--- src/rtl/clk_prescaler_if.sv ---
// clk_prescaler_if: ratio input and divided outputs for one prescaler.
//   iDIV   divide ratio N (master -> slave)
//   oCLK   divided clock, period N input clocks (slave -> master)
//   oTICK  one-cycle strobe coincident with each oCLK rise (slave -> master)
interface clk_prescaler_if #(
    parameter int WIDTH = 8
);
    logic [WIDTH-1:0] iDIV;
    logic             oCLK;
    logic             oTICK;

    modport master (output iDIV, input  oCLK, input  oTICK);
    modport slave  (input  iDIV, output oCLK, output oTICK);
endinterface

--- src/rtl/clk_prescaler.sv ---
// clk_prescaler: programmable integer clock divider.
//   iCLK    input clock, all logic on posedge
//   iRST_N  asynchronous active-low reset
//   bus     slave side of clk_prescaler_if:
//             iDIV  ratio N (0 = stop, 1 behaves as 2)
//             oCLK  registered divided clock, high E/2 cycles then low
//             oTICK registered one-cycle pulse with each oCLK rise
// Both outputs come straight from flops, so oCLK is glitch-free and may clock
// a further prescaler in cascade.
module clk_prescaler #(
    parameter int WIDTH = 8
) (
    input  logic           iCLK,
    input  logic           iRST_N,
    clk_prescaler_if.slave bus
);

    logic [WIDTH-1:0] cnt_q, cnt_d;
    logic [WIDTH-1:0] div_q, div_d;
    logic             clk_q, clk_d;
    logic             tick_q, tick_d;
    logic [WIDTH-1:0] eff;
    logic [WIDTH-1:0] half;
    logic [WIDTH-1:0] cnt_inc;

    // A ratio of 1 cannot produce a high and a low phase, so it runs as 2.
    assign eff     = (div_q == WIDTH'(1)) ? WIDTH'(2) : div_q;
    assign half    = eff >> 1;
    // cnt_q stays at or below eff-1 (<= 2^WIDTH-2), so the increment never wraps.
    assign cnt_inc = cnt_q + WIDTH'(1);

    always_comb begin
        cnt_d  = cnt_q;
        div_d  = div_q;
        clk_d  = clk_q;
        tick_d = 1'b0;
        if (div_q == '0) begin
            // Stopped: keep sampling the ratio every cycle.
            div_d = bus.iDIV;
            cnt_d = '0;
            clk_d = 1'b0;
        end else if (cnt_q == eff - WIDTH'(1)) begin
            // Period boundary: the new ratio applies to the period starting
            // here, and a zero ratio parks the divider without a rise.
            cnt_d  = '0;
            div_d  = bus.iDIV;
            clk_d  = (bus.iDIV != '0);
            tick_d = (bus.iDIV != '0);
        end else begin
            cnt_d = cnt_inc;
            if (cnt_inc == half) clk_d = 1'b0;
        end
    end

    always_ff @(posedge iCLK or negedge iRST_N) begin
        if (!iRST_N) begin
            cnt_q  <= '0;
            div_q  <= '0;
            clk_q  <= 1'b0;
            tick_q <= 1'b0;
        end else begin
            cnt_q  <= cnt_d;
            div_q  <= div_d;
            clk_q  <= clk_d;
            tick_q <= tick_d;
        end
    end

    assign bus.oCLK  = clk_q;
    assign bus.oTICK = tick_q;

endmodule

--- src/flat_wrapper.sv ---
// flat-port wrapper written by rule: the top's interface ports become plain ports
module clk_prescaler_flat 
#(
    parameter int WIDTH = 8
)
  (iCLK, iRST_N, bus_iDIV, bus_oCLK, bus_oTICK);
  clk_prescaler_if #(.WIDTH(WIDTH)) bus_i ();
  input  logic iCLK;
  input  logic iRST_N;
  input wire logic [$bits(bus_i.iDIV)-1:0] bus_iDIV;
  output wire logic [$bits(bus_i.oCLK)-1:0] bus_oCLK;
  output wire logic [$bits(bus_i.oTICK)-1:0] bus_oTICK;
  assign bus_i.iDIV = bus_iDIV;
  assign bus_oCLK = bus_i.oCLK;
  assign bus_oTICK = bus_i.oTICK;
  clk_prescaler #(.WIDTH(WIDTH)) u_core (.iCLK(iCLK), .iRST_N(iRST_N), .bus(bus_i));
endmodule
--- config.mk ---
export PLATFORM = asap7
export DESIGN_NAME = clk_prescaler_flat
export DESIGN_NICKNAME = d
export VERILOG_FILES = /design/src/rtl/clk_prescaler_if.sv /design/src/rtl/clk_prescaler.sv /design/src/flat_wrapper.sv
export SDC_FILE = /design/constraint.sdc
export NUM_CORES = 1
export LEC_CHECK = 0
export BUFFER_PORTS_ARGS = -buffer_cell BUFx3_ASAP7_75t_R
export CORE_MARGIN = 1
export CORE_UTILIZATION = 52
export CORNER = TC
export DETAILED_ROUTE_END_ITERATION = 8
export PLACE_DENSITY = 0.83
export SYNTH_ARGS = -nofsm -noshare
export SYNTH_HDL_FRONTEND = slang
export SYNTH_SLANG_ARGS = --single-unit
--- constraint.sdc ---
# times in ps, capacitances in fF
create_clock -name iCLK -period 305 [get_ports iCLK]
set_input_delay 15.25 -clock iCLK [delete_from_list [all_inputs] [get_ports iCLK]]
set_output_delay 15.25 -clock iCLK [all_outputs]
set_load 5 [all_outputs]
==> impl_metrics.json <==
{
  "power.sequential.fraction_pct": 21.7,
  "tritonroute_pass_1_iters": 3,
  "combPwrFrac_pct": 72.1,
  "initial_core_utilization_pct": 53.5,
  "final_setup_margin_ps": -17.0,
  "worst_reg2reg_path_length_in_cells": 7,
  "switching_share_of_total_power_pct": 37.5,
  "failed_checks": "hold timing, setup timing",
  "syn_to_final_growth_pct": 41.6,
  "report.final.hold_viol_count": 1,
  "vdd.ir_drop.worst_mv": 7.93,
  "clock-root-buffer": "BUFx2",
  "post_dp_cell_area_um2": 24.0,
  "slew_headroom_pct": 74.7,
  "layout.nets": 222,
  "synth_seq_area_share_pct": 35.8,
  "wire_length_of_the_first_global_routing_pass_um": 748,
  "worst_path_most_repeated_cell": "XNOR2x2",
  "worst-path-buf-inv": 1,
  "worst_path_dominant_cell_family": "simple AND/OR/NAND/NOR gates",
  "tritoncts_clock_tree": "done",
  "finalPower_mw": 0.697,
  "setup.worst_path.class": "reg2reg",
  "cts_max_level": 1,
  "vias": 1634,
  "place.detailed.instances": 225,
  "p_switching_mw": 0.261,
  "cp_data_required_time_ps": 347,
  "crit_fanout": 3,
  "hold_path.class": "in2async",
  "fin_setup_tns_ps": -102,
  "crit-reg2reg-capture": "u_core.bus.oCLK",
  "max_cap_viol_count": 0,
  "cts.sinks": 18,
  "syn_area_um2": 19.0,
  "worstSetupEndpointType": "register",
  "grt_start_max_net_pins": 19,
  "first_global_vias": 1535,
  "design_area_um2": 27.0,
  "layoutNonFillerInstCount": 255,
  "initialDrtViolationCount": 16,
  "drcViolationCount": 0,
  "final_setup_violation_count": 16,
  "pre_cts_ws_ps": -6.73,
  "finalCoreUtilization_pct": 75.7,
  "cp_data_arrival_time_ps": 364,
  "timing.final.crit_share_pct": 106,
  "power.leakage_nw": 21.4,
  "run_status": "finished with violations",
  "die_area_um2": 64.8,
  "via_per_inst": 6.41,
  "worst_setup_hold_path_clk_slew_ps": 33,
  "die_w_um": 8.05,
  "io-pin-count": 12,
  "syn-instance-count": 134,
  "dp_hpwl_um": 311,
  "routability_driven_placement_congestion_ratio": 0.527,
  "timing.critical_path.cells": "BUFx3 > OR3x1 > OR2x2 > XNOR2x2 > XNOR2x2 > OR5x1 > AO32x1",
  "die_h_um": 8.05,
  "grt_setup_unrepaired": "true",
  "fin_skew_ps": 4.73,
  "finalWorstPathRequiredPeriod_ps": 322,
  "clk_latency_ps": 46,
  "fin_hold_ws_ps": -0.617,
  "worstMarginPinSlew_ps": 81.0,
  "proportion_of_power_drawn_by_the_clock_network_pct": 6.2,
  "cts_max_path_buffers": 2,
  "yosysUniqueCellTypes": 29,
  "timing.final.max_slew_violations": 0,
  "timing.critical_path.slowest_cell_delay_ps": 71,
  "cell_internal_power_mw": 0.436,
  "setup.reg_to_reg.worst_slack_ps": -17,
  "startpoint_type": "register",
  "postSynthRegisterBits": 18,
  "grt_use_total_pct": 9.27,
  "syn-mean-instance-area_um2": 0.142,
  "ant_nets": 0,
  "reg2reg_from": "u_core.cnt_q[2]",
  "post_drt_wl_per_cell_um": 1.89,
  "fp.coreArea_um2": 35.6,
  "critical_path_cell_with_the_highest_stage_delay": "DFFASRHQNx1",
  "grt_overflow": 0,
  "core.rowCount": 22,
  "final_layout_size_suffix_gt1_share_pct": 54.5,
  "power_density_nw_per_um2": 25900,
  "synth.yosys.warnings": 1,
  "cts_made_buffers": 3,
  "achievable_frequency_mhz": 3110,
  "place.port_buffers": 11,
  "antennaDiodeCount": 0,
  "routed_wire_length_um": 482
}
-- worst reg2reg max path: stages, from the launching register on --
cell	delay, ps
DFFASRHQNx1	71
BUFx3	30
OR3x1	34
OR2x2	28
XNOR2x2	36
XNOR2x2	37
OR5x1	48
AO32x1	34
-- registers in the layout, summed over array words and instances, names as in the netlist --
| register | count |
|---|---|
| u_core.bus.oCLK | 1 |
| u_core.div_q | 8 |
| u_core.bus.oTICK | 1 |
| u_core.cnt_q | 8 |
-- cell type report --
type	count	area, um^2
multi-input combinational	95	11.3
fill	141	8.65
sequential	18	6.82
timing repair buffer	64	5.85
tap	44	1.28
tie	18	0.787
inverter	12	0.525
clock buffer	4	0.394
-- layer usage --
metal	part of all wire [%]	wire, um	vias to the layer above	GRT usage, %
M6	0	0	0	0
M2	32	154	877	19.1
M5	3.5	17	0	3.17
M3	54	258	146	20.7
M7	0	0	-	0
M4	11	51	17	1.83
M1	-	-	594	-
-- power groups by stage --
stage	Sequential (mW)	Combinational, mW	Clock, mW
2_1_floorplan	0.152	0.347	0
3_3_place_gp	0.151	0.421	0
3_5_place_dp	0.153	0.429	0
4_1_cts	0.149	0.471	0.0432
5_1_grt	0.153	0.516	0.0449
6_report	0.151	0.503	0.0432
-- layout by cell type (no fill, tap or decap), types with 2 or more instances in the layout --
cell	netlist	layout
BUFx3	1	43
XNOR2x2	18	18
DFFASRHQNx1	18	18
TIEHIx1	1	18
BUFx2	6	16
INVx1	12	12
AND3x1	7	7
NAND2x1	7	7
OA211x2	7	7
BUFx6f	1	7
AO21x1	6	6
NOR2x1	7	5
OR3x1	5	5
OA21x2	5	5
AND2x2	4	4
OAI21x1	4	4
OR4x1	4	4
XOR2x2	3	3
OR2x2	3	3
AND4x1	2	2
AOI21x1	2	2
OR5x1	2	2
NOR2x2	0	2
AO22x2	0	2
-- worst max-delay path by stage --
stage / start / end / slack [ps] / cells past startpoint
6_report: u_core.cnt_q[2] / u_core.bus.oCLK / -17 / 7
5_1_grt: u_core.div_q[2] / u_core.bus.oCLK / -19 / 7
4_1_cts: u_core.div_q[2] / u_core.bus.oCLK / -10 / 7
3_5_place_dp: u_core.cnt_q[2] / u_core.bus.oCLK / -7 / 7
3_3_place_gp: u_core.div_q[0] / u_core.bus.oCLK / -3 / 8
2_1_floorplan: u_core.cnt_q[0] / u_core.bus.oCLK / -9 / 7
-- logic make-up (layout without fill, tap and decap cells) --
group                  count (synthesis)  in the layout  synth area share, %
other                                  1             18                0.230
AO/OA/AOI/OAI                         29             29                 17.4
buffers and inverters                 20             80                 6.28
AND/OR/NAND/NOR                       44             44                 21.7
XOR/XNOR                              22             22                 18.6
flip-flops                            18             18                 35.8
-- synthesized netlist by cell type (all sizes together) --
| cell type | instances | area (um^2) |
|---|---|---|
| NOR2 | 7 | 0.612 |
| XNOR2 | 19 | 3.06 |
| AO22 | 2 | 0.262 |
| OA22 | 1 | 0.146 |
| AOI21 | 2 | 0.233 |
| XOR2 | 3 | 0.481 |
| INV | 12 | 0.525 |
| OAI21 | 4 | 0.467 |
| AND5 | 2 | 0.233 |
| DFFASRHQN | 18 | 6.82 |
| AO32 | 1 | 0.117 |
| OR3 | 5 | 0.437 |
| AO21 | 6 | 0.525 |
| OA21 | 5 | 0.510 |
| OA211 | 7 | 0.816 |
| OR2 | 3 | 0.262 |
| AO211 | 1 | 0.233 |
| NAND3 | 1 | 0.160 |
| OR5 | 2 | 0.233 |
| OR4 | 4 | 0.408 |
| AND3 | 7 | 0.612 |
| AND4 | 2 | 0.204 |
| BUF | 8 | 0.671 |
| NAND2 | 7 | 0.612 |
| TIEHI | 1 | 0.0437 |
| AND2 | 4 | 0.350 |
-- timing repair --
item / in CTS / in global routing
pin swaps: 6 / 7
resized for setup: 2 / 7
setup buffers: 11 / 3
gates cloned: 1 / 0
endpoints found under the hold margin: 26 / 2
hold buffers: 10 / 2
setup endpoints to repair: 16 / 18
Power figures use the tool's default switching activity.
